==> config.mk <==
export PLATFORM = asap7
export DESIGN_NAME = tail_light_input_cond
export DESIGN_NICKNAME = d
export VERILOG_FILES = /design/src/rtl/tail_light_input_cond.sv
export SDC_FILE = /design/constraint.sdc
export NUM_CORES = 1
export LEC_CHECK = 0
export ABC_AREA = 1
export BUFFER_PORTS_ARGS = -buffer_cell BUFx4_ASAP7_75t_R
export CORE_UTILIZATION = 35
export CORNER = WC
export CTS_BUF_LIST = BUFx8_ASAP7_75t_R BUFx16f_ASAP7_75t_R
export DETAILED_ROUTE_END_ITERATION = 16
export PLACE_DENSITY = 0.58
export SLEW_MARGIN = 20
export SYNTH_ARGS = -nofsm -noshare
export SYNTH_HDL_FRONTEND = slang
export SYNTH_SLANG_ARGS = --single-unit
==> constraint.sdc <==
# times in ps, capacitances in fF
create_clock -name Clk -period 580 [get_ports Clk]
set_input_delay 87 -clock Clk [delete_from_list [all_inputs] [get_ports Clk]]
set_output_delay 87 -clock Clk [all_outputs]
set_load 5 [all_outputs]
==> src/rtl/tail_light_input_cond.sv <==
`default_nettype none
// ============================================================================
//  Module   : tail_light_input_cond
//  Purpose  : Front end for the Thunderbird tail-light sequencer. Derives the
//             50%-duty Clk_2Hz clock, synchronises and debounces the three
//             raw switches, and updates LEFT/RIGHT/HAZ only on the falling
//             edge of Clk_2Hz so the sequencer gets half a period of setup.
//  Revision : 1.0  initial release
// ============================================================================
module tail_light_input_cond #(
    parameter int CLK_HZ          = 50_000_000,
    parameter int OUT_HZ          = 2,
    parameter int DEBOUNCE_CYCLES = 500_000
) (
    input  logic Clk,
    input  logic Rst,
    input  logic SW_LEFT,
    input  logic SW_RIGHT,
    input  logic SW_HAZ,
    output logic Clk_2Hz,
    output logic LEFT,
    output logic RIGHT,
    output logic HAZ
);

    localparam int HALF  = CLK_HZ / (2 * OUT_HZ);
    localparam int DIV_W = (HALF > 1) ? $clog2(HALF) : 1;
    localparam int DB_W  = (DEBOUNCE_CYCLES > 1) ? $clog2(DEBOUNCE_CYCLES) : 1;

    localparam logic [DIV_W-1:0] DIV_LAST = DIV_W'(HALF - 1);
    localparam logic [DB_W-1:0]  DB_LAST  = DB_W'(DEBOUNCE_CYCLES - 1);

    logic [DIV_W-1:0] div_cnt;
    logic             fall_tick;
    logic [2:0]       raw;
    logic [2:0]       stable;

    // Channel order: bit 0 = left, bit 1 = right, bit 2 = hazard
    assign raw = {SW_HAZ, SW_RIGHT, SW_LEFT};

    // Last count of a half period while the clock is high: the next edge is the fall
    assign fall_tick = (div_cnt == DIV_LAST) && Clk_2Hz;

    // Free-running half-period counter; Clk_2Hz toggles at its wrap
    always_ff @(posedge Clk or posedge Rst) begin
        if (Rst) begin
            div_cnt <= '0;
            Clk_2Hz <= 1'b0;
        end else if (div_cnt == DIV_LAST) begin
            div_cnt <= '0;
            Clk_2Hz <= ~Clk_2Hz;
        end else begin
            div_cnt <= div_cnt + DIV_W'(1);
        end
    end

    genvar ch;
    generate
        for (ch = 0; ch < 3; ch++) begin : g_chan
            logic            sync1;
            logic            sync2;
            logic            stable_q;
            logic [DB_W-1:0] db_cnt;

            // Two-flop synchroniser for the asynchronous switch input
            always_ff @(posedge Clk or posedge Rst) begin
                if (Rst) begin
                    sync1 <= 1'b0;
                    sync2 <= 1'b0;
                end else begin
                    sync1 <= raw[ch];
                    sync2 <= sync1;
                end
            end

            // Accept a new level only after it differs from stable for DEBOUNCE_CYCLES clocks
            always_ff @(posedge Clk or posedge Rst) begin
                if (Rst) begin
                    stable_q <= 1'b0;
                    db_cnt   <= '0;
                end else if (sync2 == stable_q) begin
                    db_cnt   <= '0;
                end else if (db_cnt == DB_LAST) begin
                    stable_q <= sync2;
                    db_cnt   <= '0;
                end else begin
                    db_cnt   <= db_cnt + DB_W'(1);
                end
            end

            assign stable[ch] = stable_q;
        end
    endgenerate

    // Present all three conditioned levels together on the Clk_2Hz falling edge
    always_ff @(posedge Clk or posedge Rst) begin
        if (Rst) begin
            LEFT  <= 1'b0;
            RIGHT <= 1'b0;
            HAZ   <= 1'b0;
        end else if (fall_tick) begin
            LEFT  <= stable[0];
            RIGHT <= stable[1];
            HAZ   <= stable[2];
        end
    end

endmodule
`default_nettype wire

==> results.yml, run 1 <==
run_status:
  status: "finished, final reports clean"
route:
  wl_um: 1300
  drt-wirelength-per-cell_um: 1.58
  drcViolationCount: 0
  dr.pass1.iters: 4
  ant_nets: 0
  viasPerCell: 6.02
  vias: 4942
  drt-initial-drc-count: 87
timing:
  min_period_over_period_pct: 73.0
  fin_skew_ps: 5.19
  period_needed_ps: 423
  maxSlewViolCount: 0
  tns_ps: 0
  hold_violations: 0
  fin_ws_ps: 157
  worst_slew_pin_slew_ps: 153
  max_freq_mhz: 2360
  rsz0062_at_grt: "no"
  setup_viol_count_final: 0
  fin_hold_ws_ps: 19.5
  timing.slew.headroom_pct: 52.2
global_routing:
  grt_use_m2_pct: 12.9
  grt_pass1_vias: 4830
  grtUsagem4_pct: 1.45
  gr-usage-m3_pct: 11.8
  top_usage_layer: "M2"
  overflow: 0
  grt_use_total_pct: 5.61
  grt_max_degree: 65
  grt_pass1_wl_um: 2250
clocking:
  cts_post_setup_buffers_inserted: 0
  cts_buffers: 9
  clock_latency_ps: 79
  cts-resized-gates: 0
  hold_buffers: 0
  clock_sinks: 94
  htreeDepth: 3
  cts_tree: "done"
  clock_path_buffers: 2
  clkSlewWorstSetupHoldPaths_ps: 27
  cts_root_buf: "BUFx8"
place:
  post-place-cells: 805
  place_ws_ps: 164
  hpwlAfterDp_um: 978
  io_buffers: 8
  gp_congestion: 0.542
setup_path:
  rrSetupSlack_ps: 163
  critical_path_arrival_ps: 336
  path_max_fanout: 5
  path_class: "flop to output pin"
  start_kind: "flop"
  cp_data_required_time_ps: 493
  end_kind: "output pin"
die:
  dieArea_um2: 301
  rows: 56
  io_pins: 9
  core_area_um2: 231
  fp.dieW_um: 17.4
  initial_utilization_pct: 35.7
  fp.dieH_um: 17.4
yosys:
  netlist_area_um2: 82.5
  postSynthAreaPerCell_um2: 0.139
  ys.flop_type: "DFFASRHQNx1"
  ys_warn_count: 1
  seq_area_frac_synth_pct: 43.2
  async_flop_share_pct: 100
  yosysUniqueCellTypes: 30
  netlist_instances: 595
  ys_ff_latch: 94
finish:
  antennaDiodeCount: 0
  syn2layout_area_growth_pct: 12.8
  drive_gt1_share_pct: 15.9
  final_util_pct: 40.3
  layout.cells.non_filler: 821
  final_net_count: 711
power_and_ir_drop:
  peakVddDrop_mv: 1.24
  leakagePower_nw: 878
  powerDensity_nw_per_um2: 2190
min_path:
  hold_class: "input port to flop"
flow_run:
  max_cap_viol_count: 0
[kinds of logic after synthesis]
logic type             synth area share (%)
other                                0.0530
buffers and inverters                  4.77
AO/OA/AOI/OAI                          9.21
XOR/XNOR                               4.10
flip-flops                             43.2
AND/OR/NAND/NOR                        38.7
[synth_stat cells, drive strengths merged, types with 6 or more instances]
library cell  instances  area share [%]
AND2                 34             3.6
AND3                 39             4.1
AO21                 19             2.0
AOI21                23             3.3
DFFASRHQN            94              43
INV                  79             4.3
NAND2                85             9.6
NAND3                25             4.9
NOR2                120              13
NOR3                  6             1.2
OA21                  7            0.87
OAI21                19             2.7
OR3                   8            0.87
XNOR2                 7             1.4
XOR2                 14             2.7
[final timing paths]
path | start | to | cells past startpoint
min in group asynchronous | Rst | div_cnt[23]$_DFF_PP0_ | 2
min | SW_LEFT | g_chan[0].sync1$_DFF_PP0_ | 1
min reg2reg | g_chan[0].sync1$_DFF_PP0_ | g_chan[0].sync2$_DFF_PP0_ | 1
max in group asynchronous | Rst | g_chan[2].db_cnt[12]$_DFF_PP0_ | 4
max | Clk_2Hz$_DFFE_PP0P_ | Clk_2Hz | 2
max reg2reg | div_cnt[5]$_DFF_PP0_ | Clk_2Hz$_DFFE_PP0P_ | 7
[state kept, by name (all words and copies together), names as in the netlist]
| name | cells |
|---|---|
| g_chan.db_cnt | 57 |
| div_cnt | 24 |
| g_chan.stable_q | 3 |
| g_chan.sync1 | 3 |
| g_chan.sync2 | 3 |
| Clk_2Hz | 1 |
| HAZ | 1 |
| LEFT | 1 |
| RIGHT | 1 |
[routing by layer]
metal | routed length (um) | vias to the layer above
M7 | 0 | -
M6 | 0 | 0
M5 | 19 | 0
M4 | 54 | 14
M3 | 676 | 106
M2 | 546 | 2834
M1 | - | 1988
[cells in the final DEF (no fill, tap or decap), drive strengths merged, types with 14 or more instances in the layout]
cell type / n
OAI21: 19
DFFASRHQN: 94
AO21: 19
AOI21: 23
NOR2: 120
INV: 83
NAND2: 85
TIEHI: 94
XOR2: 14
BUF: 21
AND3: 39
NAND3: 25
AND2: 34
[where the power goes]
group / internal [mW] / leakage [nW] / switching, mW
Clock: 0.0482 / 37.6 / 0.0502
Combinational: 0.00384 / 661 / 0.0103
Sequential: 0.0886 / 179 / 0.00181
Total: 0.141 / 878 / 0.0623
[metrics by stage]
step                      power [mW]  instance area [um2]
after floorplan                0.104                 86.6
after global placement         0.107                 90.4
after detailed placement       0.107                 90.4
after CTS                      0.206                 92.5
after global routing           0.214                 93.1
final                          0.204                 93.1
[critical path: stages (launching register included)]
cell	delay, ps
DFFASRHQNx1	122
INVx1	66
BUFx4	68
[area by class of cell]
type                       count  area [um2]
sequential                    94        35.6
clock buffer                  10        1.75
inverter                      79        3.56
tie                           94        4.11
fill                        1149         138
tap                          112        3.27
timing repair buffer          11        1.55
clock inverter                 4       0.306
multi-input combinational    417        42.9
(Power assumes the default switching activity.)
==> inputs of run 2 (changes only) <==
--- a/config.mk
+++ b/config.mk
@@ -5,7 +5,7 @@
 export SDC_FILE = /design/constraint.sdc
 export NUM_CORES = 1
 export LEC_CHECK = 0
-export ABC_AREA = 1
+export ABC_AREA = 0
 export BUFFER_PORTS_ARGS = -buffer_cell BUFx4_ASAP7_75t_R
 export CORE_UTILIZATION = 35
 export CORNER = WC
==> constraint.sdc (replaced) <==
# times in ps, capacitances in fF
create_clock -name Clk -period 390 [get_ports Clk]
set_input_delay 58.5 -clock Clk [delete_from_list [all_inputs] [get_ports Clk]]
set_output_delay 58.5 -clock Clk [all_outputs]
set_load 5 [all_outputs]
==> results.yml, run 2 <==
run_status:
  status: "finished, violations left"
  violations: "setup timing"
yosys:
  synthAdderAreaFrac_pct: 0
  ys_ff_latch: 94
  yosysMostFrequentCell: "DFFASRHQNx1"
  ys_warn_count: 1
  postSynthAreaPerCell_um2: 0.162
  synth_top_area_cell: "DFFASRHQNx1"
  synth-simple-area-share_pct: 28.9
  synth_comb_area_leader: "simple AND/OR/NAND/NOR gates"
  netlist.area_leader.share_pct: 54.9
  seq_area_frac_synth_pct: 54.9
  synth_common_cells: "DFFASRHQNx1 (94), AND3x1 (49), NAND2x1 (39)"
  synthXorXnorAreaFrac_pct: 6.44
  synthTopCellsByArea: "DFFASRHQNx1 (55%), AND3x1 (6.6%), NAND2x1 (5.3%)"
  synth_compound_area_share_pct: 6.24
  async_flop_share_pct: 100
  ys.flop_type: "DFFASRHQNx1"
  netlist_instances: 402
  netlist_area_um2: 65.0
  yosysUniqueCellTypes: 24
finish:
  drive_gt1_share_pct: 36.8
  final_net_count: 636
  antennaDiodeCount: 0
  layout_commonest_cell: "BUFx2"
  syn2layout_area_growth_pct: 30.5
  final_util_pct: 46.3
  stdcell_area_um2: 84.8
  most-common-layout-cells: "BUFx2 (97), DFFASRHQNx1 (94), TIEHIx1 (94), AND3x1 (49), NAND2x1 (37)"
  layout.cells.non_filler: 736
  largest-register: "g_chan.db_cnt"
  largest_reg_flops: 57
  reg.largest.list: "g_chan.db_cnt (57), div_cnt (24)"
timing:
  min_period_over_period_pct: 116
  setup_viol_count_final: 47
  max_freq_mhz: 2210
  fin_hold_ws_ps: 16.6
  fin_skew_ps: 5.90
  worst_slew_pin_slew_ps: 146
  tns_ps: -1296
  maxSlewViolCount: 0
  period_needed_ps: 453
  rsz0062_at_grt: "yes"
  hold_violations: 0
  timing.slew.headroom_pct: 54.3
  fin_ws_ps: -62.9
global_routing:
  overflow: 0
  grt_use_total_pct: 5.98
  grt_pass1_wl_um: 1920
  grt_max_degree: 42
  grt_pass1_vias: 4235
min_path:
  hold_class: "input port to flop"
  hold_start: "SW_LEFT"
setup_path:
  end_kind: "flop"
  critical_path_arrival_ps: 501
  worstReg2RegStart: "g_chan[2].db_cnt[0]$_DFF_PP0_"
  cp_data_required_time_ps: 438
  path_max_fanout: 6
  path_class: "flop to flop"
  start_kind: "flop"
  startpoint: "g_chan[2].db_cnt[0]$_DFF_PP0_"
clocking:
  clock_path_buffers: 2
  clkSlewWorstSetupHoldPaths_ps: 26
  cts_root_buf: "BUFx8"
  htreeDepth: 3
  cts_tree: "done"
  clock_latency_ps: 80
  clock_sinks: 94
  cts_buffers: 9
flow_run:
  max_cap_viol_count: 0
place:
  hpwlAfterDp_um: 797
  dpl_cell_area_um2: 79.1
  io_buffers: 8
  post-place-cells: 687
  place_ws_ps: -58.2
  gp_congestion: 0.514
power_and_ir_drop:
  peakVddDrop_mv: 1.50
  p_total_mw: 0.303
  powerDensity_nw_per_um2: 3580
  leakagePower_nw: 952
route:
  drt-wirelength-per-cell_um: 1.53
  wl_um: 1130
  ant_nets: 0
  drt-m2-wl_um: 482
  wl_m4_um: 54
  viasPerCell: 6.01
  wl_m3_um: 564
  drt-initial-drc-count: 97
  vias: 4424
  drcViolationCount: 0
  dr.pass1.iters: 3
die:
  core_area_um2: 183
  io_pins: 9
  initial_utilization_pct: 35.5
  rows: 50
  fp.dieW_um: 15.6
  dieArea_um2: 244
  fp.dieH_um: 15.6
[run 2: cell types whose count changed after synthesis, sizes merged, moves of 14 or more]
cell,before,now
NAND2,85,39
AO21,19,0
NAND3,25,1
AND2,34,20
AOI21,23,6
INV,79,30
NOR2,120,8
OR4,2,19
OR2,4,18
OR3,8,29
[run 2: power breakdown]
part	internal, mW	switching, mW	leakage [nW]
combinational	0.00774	0.0153	736
clock	0.0714	0.0744	37.2
sequential	0.132	0.00124	179
[run 2: cell families after synthesis]
family	count (synthesis)
buf+inv	41
xor+xnor	26
compound gates	36
flops	94
simple gates	204
other cells	1
[run 2: routing by layer]
metal	vias up	share of wire [%]	GRT usage, %
M1	1740	-	-
M2	2543	43	14.2
M3	122	50	11.8
M4	19	4.8	1.13
M5	0	2.2	2.19
M6	0	0	0
M7	-	0	0
[run 2: cell type report]
| type | count | area [um2] |
|---|---|---|
| Clock buffer | 10 | 1.75 |
| Clock inverter | 6 | 0.350 |
| Fill cell | 907 | 98.2 |
| Inverter | 30 | 1.39 |
| Multi-Input combinational cell | 268 | 27.7 |
| Sequential cell | 94 | 35.6 |
| Tap cell | 100 | 2.92 |
| Tie cell | 94 | 4.11 |
| Timing Repair Buffer | 134 | 10.9 |
[run 2: worst max-delay path: stages, from the launching register on]
cell and delay, ps:
DFFASRHQNx1 94, OR5x1 83, OR5x1 83, BUFx3 40, OR4x1 71, XNOR2x1 21
AND2x2 31
[run 2: worst paths after layout]
| kind | slack (ps) | cells past startpoint | endpoint |
|---|---|---|---|
| worst min register to register | 69 | 1 | g_chan[0].sync2$_DFF_PP0_ |
| worst max register to register | -63 | 6 | g_chan[2].db_cnt[18]$_DFF_PP0_ |
| worst min-delay path | 17 | 2 | g_chan[0].sync1$_DFF_PP0_ |
| worst max-delay path | -63 | 6 | g_chan[2].db_cnt[18]$_DFF_PP0_ |
| max in group asynchronous | 245 | 3 | g_chan[0].db_cnt[3]$_DFF_PP0_ |
| min in group asynchronous | 23 | 2 | g_chan[2].db_cnt[15]$_DFF_PP0_ |
[run 2: what timing repair did]
action	in CTS	in global routing
endpoints found under the setup margin	53	60
pin swaps	33	31
gates cloned	2	0
endpoints found under the hold margin	3	0
gates resized for setup	20	18
hold buffers	3	0
setup buffers	18	12
==> inputs of run 3 (changes only) <==
--- a/config.mk
+++ b/config.mk
@@ -7,11 +7,11 @@
 export LEC_CHECK = 0
 export ABC_AREA = 0
 export BUFFER_PORTS_ARGS = -buffer_cell BUFx4_ASAP7_75t_R
-export CORE_UTILIZATION = 35
+export CORE_UTILIZATION = 37
 export CORNER = WC
 export CTS_BUF_LIST = BUFx8_ASAP7_75t_R BUFx16f_ASAP7_75t_R
 export DETAILED_ROUTE_END_ITERATION = 16
-export PLACE_DENSITY = 0.58
+export PLACE_DENSITY = 0.6
 export SLEW_MARGIN = 20
 export SYNTH_ARGS = -nofsm -noshare
 export SYNTH_HDL_FRONTEND = slang
==> results.yml, run 3 (synthesis results as in run 2) <==
timing:
  fin_skew_ps: 4.76
  max_freq_mhz: 2290
  rsz0062_at_grt: "yes"
  worst_slew_pin_slew_ps: 151
  hold_violations: 0
  fin_hold_ws_ps: 17.4
  min_period_over_period_pct: 112
  maxSlewViolCount: 0
  setup_viol_count_final: 47
  timing.slew.headroom_pct: 52.7
  period_needed_ps: 437
  fin_ws_ps: -47.5
run_status:
  status: "finished, violations left"
  violations: "setup timing"
power_and_ir_drop:
  powerDensity_nw_per_um2: 3510
  leakagePower_nw: 922
  p_total_mw: 0.292
  peakVddDrop_mv: 1.45
global_routing:
  overflow: 0
  grt_use_total_pct: 6.10
  grt_pass1_wl_um: 1840
  grt_pass1_vias: 4127
  grt_max_degree: 42
place:
  gp_congestion: 0.524
  place_ws_ps: -61.4
  io_buffers: 8
  hpwlAfterDp_um: 778
clocking:
  cts_tree: "done"
  cts_root_buf: "BUFx8"
  cts_buffers: 9
  clock_path_buffers: 2
  clock_sinks: 94
  clock_latency_ps: 78
  clkSlewWorstSetupHoldPaths_ps: 25
  htreeDepth: 3
route:
  drt-wirelength-per-cell_um: 1.52
  drt-initial-drc-count: 68
  ant_nets: 0
  drcViolationCount: 0
  viasPerCell: 6.05
  dr.pass1.iters: 3
  wl_um: 1100
  vias: 4372
die:
  core_area_um2: 171
  initial_utilization_pct: 38.0
  fp.dieW_um: 15.2
  rows: 48
  dieArea_um2: 233
  fp.dieH_um: 15.2
  io_pins: 9
finish:
  reg.largest.list: "g_chan.db_cnt (57), div_cnt (24)"
  final_net_count: 629
  final_util_pct: 48.8
  fillers: 858
  drive_gt1_share_pct: 34.9
  largest_reg_flops: 57
  multi_input_area_um2: 27.3
  antennaDiodeCount: 0
  seqCellArea_um2: 35.6
  largest-register: "g_chan.db_cnt"
  syn2layout_area_growth_pct: 28.4
  most-common-layout-cells: "DFFASRHQNx1 (94), TIEHIx1 (94), BUFx2 (94), AND3x1 (49), NAND2x1 (38)"
setup_path:
  r2r-end: "g_chan[0].db_cnt[13]$_DFF_PP0_"
  path_max_fanout: 4
  worstReg2RegStart: "g_chan[0].db_cnt[3]$_DFF_PP0_"
  start_kind: "flop"
  startpoint: "g_chan[0].db_cnt[3]$_DFF_PP0_"
  crit_end: "g_chan[0].db_cnt[13]$_DFF_PP0_"
  end_kind: "flop"
  critical_path_arrival_ps: 485
  path_class: "flop to flop"
  rrSetupSlack_ps: -47
  reg2reg_depth: 5
  cp_data_required_time_ps: 437
flow_run:
  max_cap_viol_count: 0
min_path:
  hold_class: "input port to flop"
  hold_start: "SW_RIGHT"
run 3: cell types whose count changed in the layout (fill, tap and decap cells not counted), sizes merged:
cell,change
BUF,-7
OR4,-1
INV,-1
run 3: final cells by class:
class	count	area share (%)
Tie cell	94	4.93
Tap cell	96	3.36
Multi-Input combinational cell	267	32.7
Timing Repair Buffer	128	12.4
Clock inverter	5	0.315
Sequential cell	94	42.7
Clock buffer	9	1.89
Inverter	30	1.64
run 3: worst min-delay path by stage:
stage,depth (start not counted),slack [ps],endpoint
floorplan,0,40,g_chan[0].sync1$_DFF_PP0_
global placement,1,68,g_chan[2].sync2$_DFF_PP0_
CTS,2,15,g_chan[1].sync1$_DFF_PP0_
detailed placement,1,69,g_chan[0].sync2$_DFF_PP0_
global route,2,13,g_chan[1].sync1$_DFF_PP0_
finish,2,17,g_chan[1].sync1$_DFF_PP0_
run 3: through the flow:
step / setup TNS [ps] / area, um2 / instances
final: -1087 / 83.4 / 723
after global routing: -1593 / 83.4 / 723
after CTS: -978 / 82.5 / 714
after detailed placement: -1319 / 78.9 / 682
after global placement: -1203 / 78.9 / 682
after floorplan: -1977 / 69.3 / 495
run 3: worst max-delay path, stage by stage, from the launching register on:
cell and delay [ps]:
DFFASRHQNx1 96, OR5x1 89, OR5x1 94, OR4x1 71, NAND2x1 19, OA211x2 39
run 3: timing repair:
item                                    in CTS  in global routing
hold buffers                                 3                  0
gates cloned                                 1                  0
gates resized for setup                     14                 12
hold endpoints to repair                     3                  0
pin swaps                                   32                 26
setup buffers                               14                 11
endpoints found under the setup margin      51                 56
run 3: per-layer routing:
| metal | track usage (%) | vias up | wire length [um] | part of all wire (%) |
|---|---|---|---|---|
| M7 | 0 | - | 0 | 0 |
| M6 | 0 | 0 | 0 | 0 |
| M5 | 2.36 | 0 | 27 | 2.5 |
| M4 | 1.29 | 21 | 56 | 5.1 |
| M3 | 12.3 | 137 | 561 | 51 |
| M2 | 13.9 | 2494 | 452 | 41 |
| M1 | - | 1720 | - | - |
run 3: power breakdown:
group | switching, mW | internal, mW
logic | 0.0154 | 0.00795
registers | 0.00126 | 0.132
clock network | 0.0708 | 0.0638
total | 0.0874 | 0.204
